File: src/rtl/spram_burst_initiator_pkg.sv
// Shared types and constants for the SPRAM burst initiator and its response FIFO.
package spram_burst_initiator_pkg;

  typedef enum logic [1:0] {
    ST_IDLE  = 2'd0,
    ST_RD    = 2'd1,
    ST_WR    = 2'd2,
    ST_DRAIN = 2'd3
  } state_t;

  localparam int FIFO_DEPTH = 3;
  localparam int FIFO_CW    = 2;

  // A request length of 0 means one beat; anything above the maximum is clamped.
  function automatic int len_clamp(input int len, input int max_len);
    if (len == 0) return 1;
    if (len > max_len) return max_len;
    return len;
  endfunction

endpackage

File: src/rtl/spram_burst_initiator_rsp_fifo.sv
// Three-entry synchronous FIFO holding {last, data} read beats between the SPRAM
// read port and the response interface.
module spram_burst_initiator_rsp_fifo
  import spram_burst_initiator_pkg::*;
#(
  parameter int DWIDTH = 32
) (
  input  logic               clk,
  input  logic               resetn,
  input  logic               push,
  input  logic [DWIDTH-1:0]  push_data,
  input  logic               push_last,
  input  logic               pop,
  output logic [DWIDTH-1:0]  head_data,
  output logic               head_last,
  output logic [FIFO_CW-1:0] count
);

  logic [DWIDTH:0]      mem [FIFO_DEPTH];
  logic [FIFO_CW-1:0]   wr_ptr;
  logic [FIFO_CW-1:0]   rd_ptr;

  function automatic logic [FIFO_CW-1:0] ptr_inc(input logic [FIFO_CW-1:0] p);
    return (p == FIFO_CW'(FIFO_DEPTH - 1)) ? '0 : p + 1'b1;
  endfunction

  always_ff @(posedge clk) begin
    if (push) mem[wr_ptr] <= {push_last, push_data};
  end

  always_ff @(posedge clk or negedge resetn) begin
    if (!resetn) begin
      wr_ptr <= '0;
      rd_ptr <= '0;
      count  <= '0;
    end else begin
      if (push) wr_ptr <= ptr_inc(wr_ptr);
      if (pop)  rd_ptr <= ptr_inc(rd_ptr);
      case ({push, pop})
        2'b10:   count <= count + 1'b1;
        2'b01:   count <= count - 1'b1;
        default: count <= count;
      endcase
    end
  end

  assign head_data = mem[rd_ptr][DWIDTH-1:0];
  assign head_last = mem[rd_ptr][DWIDTH];

  overflow_chk: assert property (@(posedge clk) disable iff (!resetn)
    !(push && !pop && count == FIFO_CW'(FIFO_DEPTH)));

endmodule

File: src/rtl/spram_burst_initiator.sv
// Burst read/write initiator for a single-port byte-enabled SPRAM with 1-cycle read
// latency; read beats return through a small FIFO so back-pressure never drops data.
//
// state | meaning
// IDLE  | ready for a request
// RD    | issuing read addresses while the response FIFO has room
// WR    | one RAM write per accepted write beat
// DRAIN | all reads issued, waiting for the last beat to be consumed
module spram_burst_initiator
  import spram_burst_initiator_pkg::*;
#(
  parameter int AWIDTH   = 10,
  parameter int DWIDTH   = 32,
  parameter int MAXBURST = 8,
  localparam int LWIDTH  = $clog2(MAXBURST) + 1,
  localparam int BWIDTH  = DWIDTH / 8
) (
  input  logic              clk,
  input  logic              resetn,
  input  logic              req_valid,
  output logic              req_ready,
  input  logic              req_we,
  input  logic [AWIDTH-1:0] req_addr,
  input  logic [LWIDTH-1:0] req_len,
  input  logic [BWIDTH-1:0] req_byteen,
  input  logic              wdata_valid,
  output logic              wdata_ready,
  input  logic [DWIDTH-1:0] wdata,
  output logic              rsp_valid,
  input  logic              rsp_ready,
  output logic [DWIDTH-1:0] rsp_data,
  output logic              rsp_last,
  output logic              busy,
  output logic [AWIDTH-1:0] ram_address,
  output logic              ram_wren,
  output logic [DWIDTH-1:0] ram_data,
  output logic [BWIDTH-1:0] ram_byteen,
  input  logic [DWIDTH-1:0] ram_out
);

  state_t              state, state_nxt;
  logic [AWIDTH-1:0]   addr_q;
  logic [LWIDTH-1:0]   rem_q;
  logic [LWIDTH-1:0]   len_eff;
  logic                rdi_q, rdi_last_q;
  logic                inf_q, inf_last_q;
  logic [FIFO_CW-1:0]  fifo_count;
  logic [2:0]          occ;
  logic                accept, issue, pop;

  assign len_eff = LWIDTH'(len_clamp(int'(req_len), MAXBURST));
  assign accept  = req_valid && req_ready;
  assign pop     = rsp_valid && rsp_ready;

  // Reads sit two cycles in the RAM pipe (address stage, data stage) before landing in
  // the FIFO, so both count against its space; a pop this cycle frees one slot, which is
  // what lets a burst sustain one beat per cycle with rsp_ready held high.
  assign occ   = 3'(fifo_count) + 3'(rdi_q) + 3'(inf_q) - 3'(pop);
  assign issue = (state == ST_RD) && (occ < 3'(FIFO_DEPTH));

  always_ff @(posedge clk or negedge resetn) begin
    if (!resetn) state <= ST_IDLE;
    else         state <= state_nxt;
  end

  always_comb begin
    state_nxt   = state;
    req_ready   = 1'b0;
    wdata_ready = 1'b0;
    ram_wren    = 1'b0;
    case (state)
      ST_IDLE: begin
        req_ready = 1'b1;
        if (req_valid) begin
          if (req_we)                      state_nxt = ST_WR;
          else if (len_eff == LWIDTH'(1))  state_nxt = ST_DRAIN;
          else                             state_nxt = ST_RD;
        end
      end
      ST_RD: begin
        if (issue && rem_q == LWIDTH'(1)) state_nxt = ST_DRAIN;
      end
      ST_WR: begin
        wdata_ready = 1'b1;
        ram_wren    = wdata_valid;
        if (wdata_valid && rem_q == LWIDTH'(1)) state_nxt = ST_IDLE;
      end
      ST_DRAIN: begin
        if (!rdi_q && !inf_q && fifo_count == '0) state_nxt = ST_IDLE;
      end
      default: state_nxt = ST_IDLE;
    endcase
  end

  // Acceptance loads the first address straight onto the RAM port; for reads that
  // counts as the first issue.
  always_ff @(posedge clk or negedge resetn) begin
    if (!resetn) begin
      ram_address <= '0;
      ram_byteen  <= '0;
      addr_q      <= '0;
      rem_q       <= '0;
      rdi_q       <= 1'b0;
      rdi_last_q  <= 1'b0;
      inf_q       <= 1'b0;
      inf_last_q  <= 1'b0;
    end else begin
      rdi_q      <= 1'b0;
      rdi_last_q <= 1'b0;
      inf_q      <= rdi_q;
      inf_last_q <= rdi_last_q;
      if (accept) begin
        ram_address <= req_addr;
        addr_q      <= req_addr + 1'b1;
        ram_byteen  <= req_byteen;
        if (req_we) begin
          rem_q <= len_eff;
        end else begin
          rem_q      <= len_eff - 1'b1;
          rdi_q      <= 1'b1;
          rdi_last_q <= (len_eff == LWIDTH'(1));
        end
      end else if (issue) begin
        ram_address <= addr_q;
        addr_q      <= addr_q + 1'b1;
        rem_q       <= rem_q - 1'b1;
        rdi_q       <= 1'b1;
        rdi_last_q  <= (rem_q == LWIDTH'(1));
      end else if (ram_wren) begin
        ram_address <= addr_q;
        addr_q      <= addr_q + 1'b1;
        rem_q       <= rem_q - 1'b1;
      end
    end
  end

  spram_burst_initiator_rsp_fifo #(.DWIDTH(DWIDTH)) u_rsp_fifo (
    .clk       (clk),
    .resetn    (resetn),
    .push      (inf_q),
    .push_data (ram_out),
    .push_last (inf_last_q),
    .pop       (pop),
    .head_data (rsp_data),
    .head_last (rsp_last),
    .count     (fifo_count)
  );

  assign rsp_valid = (fifo_count != '0);
  assign busy      = (state != ST_IDLE) || (fifo_count != '0);
  assign ram_data  = wdata;

endmodule
File: config.mk
export PLATFORM = ihp-sg13g2
export DESIGN_NAME = spram_burst_initiator
export DESIGN_NICKNAME = d
export VERILOG_FILES = /design/src/rtl/spram_burst_initiator_pkg.sv /design/src/rtl/spram_burst_initiator_rsp_fifo.sv /design/src/rtl/spram_burst_initiator.sv
export SDC_FILE = /design/constraint.sdc
export NUM_CORES = 1
export LEC_CHECK = 0
export ABC_AREA = 1
export BUFFER_PORTS_ARGS = -buffer_cell sg13g2_buf_2
export CAP_MARGIN = 40
export CELL_PAD_IN_SITES_DETAIL_PLACEMENT = 2
export CELL_PAD_IN_SITES_GLOBAL_PLACEMENT = 2
export CORE_UTILIZATION = 30
export DETAILED_ROUTE_END_ITERATION = 10
export PLACE_DENSITY_LB_ADDON = 0.1
export SETUP_SLACK_MARGIN = 0.4
export SYNTH_ARGS = -nofsm -noshare
export SYNTH_HDL_FRONTEND = slang
export SYNTH_SLANG_ARGS = --single-unit
File: constraint.sdc
create_clock -name clk -period 3.04 [get_ports clk]
set_clock_uncertainty 0.1 [all_clocks]
set_input_delay 0.304 -clock clk [delete_from_list [all_inputs] [get_ports clk]]
set_output_delay 0.304 -clock clk [all_outputs]
set_load 0.03 [all_outputs]
==> impl_metrics.csv, run 1 <==
group,metric,value,unit
run_status,status,"complete, but fails checks",
run_status,violations,"max-fanout violations",
placed_design,dp_hpwl,21400,microns
synth,synth.top_cells.by_area,"dfrbpq_1, nand2_1, o21ai_1, buf_1, nand3_1",
timing,fin_crit_sh,0.691,
final_layout,diodes,0,
routing,dr_total_vias,5530,
power_and_ir_drop,leakagePower,1.57,uW
clock_tree,root_buffer,"buf_8",
clock_tree,h-tree-depth,5,
placed_design,place_inst,977,
critical_path,reg2reg_slack,0.95,ns
flow_run,timing.max_cap.violations,0,
min_path,hold_start,"req_byteen[1]",
final_layout,instances_no_fill,1037,
critical_path,startpoint_type,"flip-flop",
clock_tree,clk_latency,0.37,ns
placed_design,io_buffers,107,
final_layout,seqCellArea,6810,sq um
final_layout,syn_to_final_growth,24.8,%
timing,drv_fanout,1,
power_and_ir_drop,ir_worst_vdd,0.0128,V
synth,yosysTopAreaCellShare,0.562,
routing,dr.pass1.iters,4,
synth,synth_most_common_cell,"nand2_1",
power_and_ir_drop,powerDensity,602,nW/um^2
synth,netlist_area,12100,sq um
synth,ys_ff_latch,139,
timing,final-setup-viol-count,0,
final_layout,multi_input_area,4250,sq um
clock_tree,clock_path_buffers,3,
timing,max_freq,476,MHz
final_layout,drive_above_1_share,0.160,
synth,postSynthCellCount,791,
clock_tree,cts_buffers,49,
routing,viasPerCell,5.33,
routing,drc_errors,0,
clock_tree,cts_setup_buffers,0,
grt,grt_pass1_vias,6369,
final_layout,fin_util,0.384,
final_layout,fin_area,15100,sq um
clock_tree,cts_tree,"built",
timing,tightest_slew,0.459,ns
critical_path,end_kind,"primary output",
critical_path,cp.arrival,1.70,ns
floorplanning,ios,172,
placed_design,globalplace.congestion,0.518,
floorplanning,die_h,236,microns
clock_tree,post_cts_resized,0,
grt,antenna_found_initial,0,
routing,ant_nets,0,
timing,finalHoldViolCount,0,
min_path,hold_path_class,"input port to flip-flop",
critical_path,crit_fanout,8,
grt,grt-ovfl-total,0,
timing,slew_headroom,0.817,
clock_tree,clk_pin_slew,0.03,ns
floorplanning,dieArea,55700,sq um
grt,grt_max_degree,17,
timing,setup_tns,0,ns
synth,yosys.area.top_type,"dfrbpq_1",
timing,finalMaxSlewViolations,0,
grt,grt_usage,0.0668,
final_layout,fill_cells,2721,
timing,rsz0062_at_grt,"false",
synth,synth_common_cells,"nand2_1, dfrbpq_1, o21ai_1",
clock_tree,cts.sinks,139,
floorplanning,fp-row-count,52,
grt,grt_pass1_wl,43000,microns
floorplanning,core_area,39400,sq um
synth,yosysWarningCount,1,
placed_design,place_area,13600,sq um
critical_path,critPathKind,"flip-flop to primary output",
critical_path,cp_data_required_time,2.64,ns
floorplanning,tapCellCount,0,
timing,min_period,2.10,ns
routing,drt-initial-drc-count,204,
routing,wl,27700,microns
clock_tree,ctsHoldBuffers,0,
synth,ys.flop_type,"dfrbpq_1",
routing,wire_per_inst,26.8,microns
synth,synth.avg_cell_area,15.3,sq um
floorplanning,die_w,236,microns
synth,netlist-cell-type-count,28,
floorplanning,initial_utilization,0.307,
critical_path,timing.rr.start,"u_rsp_fifo.count[1]",
critical_path,startpoint,"u_rsp_fifo.rd_ptr[1]",
final_layout,fin_nets,1116,
synth,synth-seq-area-share,0.562,
-- critical path: stages, from the launching register on --
cell      delay [ns]
dfrbpq_1        0.19
nor2_1          0.37
buf_2           0.26
buf_1           0.21
nand2_1         0.09
nand3_1         0.07
buf_2           0.13
-- per-layer routing --
metal / wire length [microns] / vias to the layer above / share of wire / GRT usage
Metal5: 0 / - / 0 / 0
Metal4: 100 / 0 / 0.0036 / 0.000624
Metal3: 12100 / 22 / 0.44 / 0.106
Metal2: 15500 / 2527 / 0.56 / 0.166
Metal1: - / 2981 / - / -
-- cell usage in the layout (no fill, tap or decap) --
cell,Yosys,final
nand2_1,242,242
dfrbpq_1,139,139
o21ai_1,126,126
buf_2,3,108
tiehi,1,99
inv_1,71,82
buf_1,68,58
nand3_1,43,43
buf_8,5,33
nor2_1,26,26
a21oi_1,17,17
buf_16,0,16
xnor2_1,9,9
xor2_1,7,7
mux2_1,6,6
nor2_2,3,3
nand2_2,3,3
nor2b_1,3,3
nand2b_1,3,3
a22oi_1,3,3
nor3_1,2,2
a21o_1,2,2
nand4_1,2,2
nor2b_2,1,1
nor4_1,1,1
nor3_2,1,1
a21oi_2,1,1
and2_1,1,1
-- logic make-up (layout without fill, tap and decap cells) --
logic type	count (synthesis)	in the layout	synth area share
AND/OR/NAND/NOR	331	331	0.210
buffers and inverters	149	297	0.0869
XOR/XNOR	16	16	0.0192
AO/OA/AOI/OAI	149	149	0.113
other	1	99	0.000599
multiplexers	6	6	0.00898
flip-flops	139	139	0.562
-- flip-flops by register name, indices dropped and copies added, names as in the netlist, 2 cells and up --
signal / cells
u_rsp_fifo.count: 2
u_rsp_fifo.rd_ptr: 2
u_rsp_fifo.wr_ptr: 2
ram_byteen: 4
addr_q: 10
state: 2
rem_q: 4
ram_address: 10
u_rsp_fifo.mem: 99
-- worst paths after layout --
kind                       depth (start not counted)             to
hold reg to reg                                    0     inf_last_q
hold / removal                                     2  ram_byteen[1]
min in group asynchronous                          1     rdi_last_q
max in group asynchronous                          4      addr_q[1]
setup reg to reg                                  14      addr_q[3]
setup / recovery                                   6   rsp_data[15]
-- stage by stage --
step / hold WS (ns) / power [uW] / setup WS [ns]
2_1_floorplan: 0.0836 / 5970 / 1.40
3_3_place_gp: 0.0902 / 6780 / 0.999
3_5_place_dp: 0.0901 / 6940 / 0.833
4_1_cts: 0.00948 / 9240 / 0.842
5_1_grt: 0.00404 / 9690 / 0.704
6_report: 0.0353 / 9110 / 0.940
-- area by class of cell --
| class | instances | share of cell area |
|---|---|---|
| clock buffers | 49 | 0.0994 |
| clock inverters | 11 | 0.00396 |
| inverters | 71 | 0.0255 |
| multi-input cells | 502 | 0.281 |
| flip-flops and latches | 139 | 0.450 |
| tie cells | 99 | 0.0475 |
| repair buffers | 166 | 0.0926 |
-- where the power goes --
part / internal (uW) / switching [uW]
Sequential: 3750 / 304
Clock: 1570 / 681
Combinational: 949 / 1850
Note: power is estimated with default switching activity, not from simulation.
==> run 2: changes to the inputs <==
Clock period 3.04 ns to 1.7 ns, I/O delays scaled along.
==> run 2 against run 1 <==
  * The run ends with max-fanout violations, negative setup slack unresolved
  * Sequential cell count is the same
  * Sequential share of layout area shrank 7.8 points
  * Combinational power grew to 3.2 times the previous value
  * Non-clock buffer count grew 139
  * Cell area grew 21%
  * Die area is the same
  * First-iteration DRC count grew 16%
  * Wire length grew 13%
  * Register-to-register slack lost 0.98 ns
  * Critical path depth grew 12
  * Critical path type is now flip-flop to flip-flop
  * Critical endpoint is now u_rsp_fifo.count[0]
  * Largest power group is now combinational logic
==> impl_metrics.csv, run 2 (synthesis results as in run 1) <==
group,metric,value,unit
critical_path,critical-path-top-delay-family,"buffers and inverters",
floorplanning,die_w,236,microns
placed_design,dp_hpwl,21300,microns
floorplanning,core_area,39400,sq um
routing,dr.pass1.iters,4,
routing,dr_total_vias,6067,
timing,min_period,1.73,ns
floorplanning,tapCellCount,0,
min_path,hold_path_class,"input port to flip-flop",
final_layout,fin_nets,1255,
timing,slew_headroom,0.891,
timing,hold_slack,0.0263,ns
floorplanning,fp-row-count,52,
final_layout,mostFrequentLayoutCell,"nand2_1",
routing,ant_nets,0,
grt,grt-ovfl-total,0,
clock_tree,cts.sinks,139,
floorplanning,dieArea,55700,sq um
final_layout,fin_util,0.465,
timing,drv_fanout,1,
placed_design,globalplace.congestion,0.536,
routing,drt-initial-drc-count,237,
placed_design,place_area,13800,sq um
critical_path,cp.arrival,1.88,ns
critical_path,worst_path_largest_cell_delay,0.20,ns
floorplanning,ios,172,
grt,grt_usage,0.0750,
timing,setup_ws,-0.0259,ns
final_layout,largest_register,"u_rsp_fifo.mem",
final_layout,drive_above_1_share,0.301,
clock_tree,clk_pin_slew,0.03,ns
placed_design,io_buffers,107,
timing,max_freq,579,MHz
critical_path,crit_slowest_cell,"dfrbpq_2",
routing,viasPerCell,5.15,
power_and_ir_drop,ir_worst_vdd,0.0210,V
clock_tree,h-tree-depth,5,
clock_tree,root_buffer,"buf_8",
power_and_ir_drop,powerDensity,1110,nW/um^2
power_and_ir_drop,leakagePower,1.44,uW
grt,grt_pass1_vias,6979,
critical_path,crit_chain,"nor2_2 > nor2b_2 > xnor2_1 > buf_1 > inv_2 > xnor2_1 > buf_1 > buf_1 > buf_1 > buf_1 > buf_1 > buf_1 > buf_1 > buf_1 > buf_2 > buf_2 > buf_2 > buf_1",
final_layout,final_cell_mix,"nand2_1, dfrbpq_1, o21ai_1",
power_and_ir_drop,power_frac_comb,0.442,
critical_path,cp_data_required_time,1.86,ns
run_status,violations,"max-fanout violations, negative setup slack",
final_layout,diodes,0,
power_and_ir_drop,swShare,0.304,
critical_path,cp_common_cell,"buf_1",
critical_path,end_kind,"flip-flop",
clock_tree,cts_buffers,49,
run_status,status,"complete, but fails checks",
critical_path,crit_fanout,3,
grt,antenna_found_initial,0,
clock_tree,cts_tree,"built",
clock_tree,clock_path_buffers,3,
critical_path,critPathKind,"flip-flop to flip-flop",
flow_run,timing.max_cap.violations,0,
clock_tree,clk_latency,0.37,ns
timing,finalMaxSlewViolations,0,
final_layout,fin_area,18400,sq um
power_and_ir_drop,internal-power,14200,uW
timing,finalHoldViolCount,0,
placed_design,place_ws,-0.0437,ns
final_layout,reg_top3,"u_rsp_fifo.mem: 99 flops, addr_q: 10 flops, ram_address: 10 flops",
power_and_ir_drop,power_frac_clock,0.197,
floorplanning,die_h,236,microns
final_layout,largest_reg_flops,99,
routing,drc_errors,0,
critical_path,crit_buf_inv,14,
timing,tightest_slew,0.273,ns
critical_path,startpoint_type,"flip-flop",
grt,grt_max_degree,17,
power_and_ir_drop,switching_power,6210,uW
timing,rsz0062_at_grt,"true",
power_and_ir_drop,seq_power_share,0.361,
floorplanning,initial_utilization,0.307,
timing,fin_crit_sh,1.02,
final_layout,syn_to_final_growth,51.4,%
routing,wire_per_inst,26.7,microns
routing,wl,31400,microns
grt,grt_pass1_wl,48500,microns
timing,final-setup-viol-count,1,
run 2: cell count changes in the layout (fill, tap and decap cells not counted), moves of 10 or more:
cell,delta
buf_16,+21
nand2_2,+74
buf_8,+32
nand2_1,-74
nor2_2,+10
nor2_1,-10
buf_2,+17
buf_1,+18
buf_4,+11
dlygate4sd3_1,+41
run 2: timing repair:
item,in CTS,in global routing
pin swaps,44,22
gates cloned,0,0
setup endpoints to repair,111,121
setup buffers,62,13
hold endpoints to repair,108,0
gates resized for setup,165,88
hold buffers,41,0
run 2: worst min-delay path, stage by stage:
cell,delay [ns]
buf_2,0.05
o21ai_1,0.12
a21oi_2,0.09
run 2: metrics by stage:
stage,setup TNS (ns),power [uW],instances
final,-0.0259,20400,1177
after floorplan,0,11100,889
after detailed placement,-0.0536,12600,1000
after global placement,0,12300,1000
after global routing,-2.50,21600,1177
after CTS,0,19300,1164
run 2: layout make-up:
type | count | area [sq um]
fill | 2553 | 21100
tie | 99 | 719
multi-input combinational | 502 | 4630
clock buffer | 50 | 1510
sequential | 139 | 6820
timing repair buffer | 305 | 4210
clock inverter | 11 | 59.9
inverter | 71 | 401
run 2: per-layer routing:
layer | global-route usage | wire length, microns | vias up
Metal1 | - | - | 3283
Metal4 | 0.00234 | 203 | 0
Metal5 | 0 | 0 | -
Metal2 | 0.195 | 18700 | 2747
Metal3 | 0.111 | 12500 | 37
run 2: path summary, 6_finish.rpt:
kind | start | end | slack [ns] | cells past startpoint
worst max-delay path | u_rsp_fifo.count[0] | u_rsp_fifo.count[0] | -0.03 | 18
worst max register to register | u_rsp_fifo.count[0] | u_rsp_fifo.count[0] | -0.03 | 18
worst min-delay path | req_addr[9] | ram_address[9] | 0.03 | 3
worst min register to register | rdi_last_q | inf_last_q | 0.09 | 0
min in group asynchronous | resetn | rdi_last_q | 0.34 | 2
max in group asynchronous | resetn | u_rsp_fifo.count[1] | 0.77 | 4
run 2: power by group through the flow:
| stage | logic [uW] | registers [uW] | clock network, uW |
|---|---|---|---|
| 2_1_floorplan | 3890 | 7260 | 0 |
| 3_3_place_gp | 5090 | 7250 | 0 |
| 3_5_place_dp | 5340 | 7290 | 0 |
| 4_1_cts | 7890 | 7340 | 4090 |
| 5_1_grt | 9780 | 7500 | 4280 |
| 6_report | 9030 | 7370 | 4030 |
==> run 3: changes to the inputs <==
Settings changed: CORE_UTILIZATION 30 to 31.
==> run 3 against run 2 <==
  * Total power shrank 8.1%
  * Highest routed layer unchanged
  * Register-to-register slack gained 0.19 ns
  * Largest cell class unchanged
  * Utilization shrank 0.58 points
  * The run ends with max-fanout violations unresolved
  * Clock power is essentially flat
  * Count of clock-buffer cells in the layout is the same
  * Maximum frequency grew 12%
  * Wire length shrank 5.7%
  * Setup slack gained 0.19 ns
==> impl_metrics.csv, run 3 (synthesis results as in run 1) <==
group,metric,value,unit
critical_path,critical-path-top-delay-family,"simple AND/OR/NAND/NOR gates",
clock_tree,clock_path_buffers,3,
floorplanning,initial_utilization,0.319,
timing,fin_crit_sh,0.906,
final_layout,largest_register,"u_rsp_fifo.mem",
timing,max_freq,649,MHz
critical_path,startpoint_type,"flip-flop",
timing,hold_slack,0.0524,ns
routing,dr_total_vias,6000,
clock_tree,root_buffer,"buf_8",
timing,finalHoldViolCount,0,
clock_tree,cts_tree,"built",
grt,grt_pass1_wl,45900,microns
critical_path,cp.arrival,1.68,ns
critical_path,critPathKind,"flip-flop to flip-flop",
routing,wl_metal2,17300,microns
min_path,hold_path_class,"input port to flip-flop",
routing,wire_per_inst,25.7,microns
power_and_ir_drop,ir_worst_vdd,0.0138,V
routing,viasPerCell,5.21,
flow_run,timing.max_cap.violations,0,
final_layout,syn_to_final_growth,44.2,%
power_and_ir_drop,powerDensity,1070,nW/um^2
grt,grt_usage,0.0724,
final_layout,final_cell_mix,"nand2_1, dfrbpq_1, buf_2",
grt,grt_pass1_vias,6745,
timing,tightest_slew,0.242,ns
critical_path,cp_data_required_time,1.84,ns
critical_path,end_kind,"flip-flop",
routing,dr.pass1.iters,4,
critical_path,crit_chain,"nor2_2 > nor2b_2 > xnor2_1 > buf_2 > nor2_1 > a21oi_2 > xnor2_1 > nand2_2 > nand2_2 > nand2_2 > buf_8 > buf_16 > o21ai_1",
routing,drc_errors,0,
timing,setup_tns,0,ns
placed_design,io_buffers,107,
final_layout,mostFrequentLayoutCell,"nand2_1",
final_layout,fin_area,17500,sq um
final_layout,reg_top3,"u_rsp_fifo.mem: 99 flops, addr_q: 10 flops, ram_address: 10 flops",
floorplanning,fp-row-count,51,
timing,rsz0062_at_grt,"true",
grt,grt_max_degree,17,
routing,wl,29600,microns
placed_design,place_area,13900,sq um
placed_design,place_ws,-0.0240,ns
placed_design,dp_hpwl,21400,microns
timing,finalMaxSlewViolations,0,
final_layout,fin_util,0.460,
floorplanning,core_area,38000,sq um
timing,min_period,1.54,ns
run_status,violations,"max-fanout violations",
timing,slew_headroom,0.903,
routing,routed-wl-metal3,12100,microns
floorplanning,tapCellCount,0,
final_layout,fin_nets,1230,
timing,drv_fanout,1,
timing,setup_ws,0.159,ns
clock_tree,clk_latency,0.37,ns
critical_path,cp_common_cell,"nand2_2",
final_layout,fill_cells,2473,
floorplanning,die_w,233,microns
grt,grt-ovfl-total,0,
clock_tree,cts.sinks,139,
routing,drt-initial-drc-count,232,
clock_tree,clk_pin_slew,0.03,ns
timing,final-setup-viol-count,0,
power_and_ir_drop,leakagePower,1.39,uW
routing,ant_nets,0,
routing,route.metal4.wl,228,microns
critical_path,worst_path_largest_cell_delay,0.19,ns
final_layout,largest_reg_flops,99,
run_status,status,"complete, but fails checks",
critical_path,crit_fanout,8,
final_layout,drive_above_1_share,0.261,
final_layout,diodes,0,
grt,antenna_found_initial,0,
placed_design,globalplace.congestion,0.539,
clock_tree,h-tree-depth,5,
floorplanning,dieArea,54200,sq um
critical_path,crit_slowest_cell,"dfrbpq_2",
floorplanning,die_h,233,microns
critical_path,crit_buf_inv,3,
clock_tree,cts_buffers,49,
floorplanning,ios,172,
-- run 3: changes by cell type in the layout (fill, tap and decap cells not counted), moves of 2 or more --
cell	change
nand2_1	+28
nand2_2	-28
buf_16	-12
buf_1	-7
buf_8	-7
inv_1	+3
buf_2	+2
buf_4	-2
dfrbpq_1	+2
dfrbpq_2	-2
inv_4	-2
-- run 3: tightest hold or removal path: stages --
cell and delay [ns]:
buf_2 0.06, nor2_1 0.06, a21o_1 0.12, a21oi_2 0.07
-- run 3: layer usage --
metal / share of wire / track usage / vias to the layer above
Metal4: 0.0077 / 0.000482 / 0
Metal1: - / - / 3223
Metal2: 0.58 / 0.188 / 2739
Metal3: 0.41 / 0.110 / 38
Metal5: 0 / 0 / -
-- run 3: layout make-up --
class / count / area [sq um] / area share
inverters: 71 / 388 / 0.0222
tie cells: 99 / 719 / 0.0411
clock inverters: 11 / 59.9 / 0.00343
multi-input cells: 502 / 4530 / 0.259
flip-flops and latches: 139 / 6820 / 0.390
clock buffers: 50 / 1510 / 0.0865
repair buffers: 280 / 3460 / 0.198
-- run 3: report_power, final --
group | internal (uW) | switching [uW]
combinational | 3480 | 3940
sequential | 6720 | 597
clock | 2810 | 1220
-- run 3: timing repair --
| action | in CTS | in global routing |
|---|---|---|
| hold endpoints to repair | 111 | 0 |
| pin swaps | 37 | 15 |
| setup buffers | 37 | 10 |
| cloned | 0 | 0 |
| endpoints found under the setup margin | 105 | 105 |
| hold buffers | 42 | 0 |
| resized for setup | 113 | 42 |
-- run 3: final timing paths --
kind | startpoint | to | slack [ns] | depth (start not counted)
worst max-delay path | u_rsp_fifo.count[0] | addr_q[5] | 0.16 | 13
worst min-delay path | req_addr[6] | ram_address[6] | 0.05 | 4
worst max register to register | u_rsp_fifo.count[0] | addr_q[5] | 0.16 | 13
worst min register to register | rdi_last_q | inf_last_q | 0.09 | 0
min in group asynchronous | resetn | state[1] | 0.32 | 2
max in group asynchronous | resetn | addr_q[0] | 0.74 | 4
-- run 3: stage by stage --
stage / instances / total power (uW)
after floorplan: 889 / 11100
after detailed placement: 1002 / 12800
after global placement: 1002 / 12500
final: 1152 / 18800
after global routing: 1152 / 19800
after CTS: 1142 / 18500
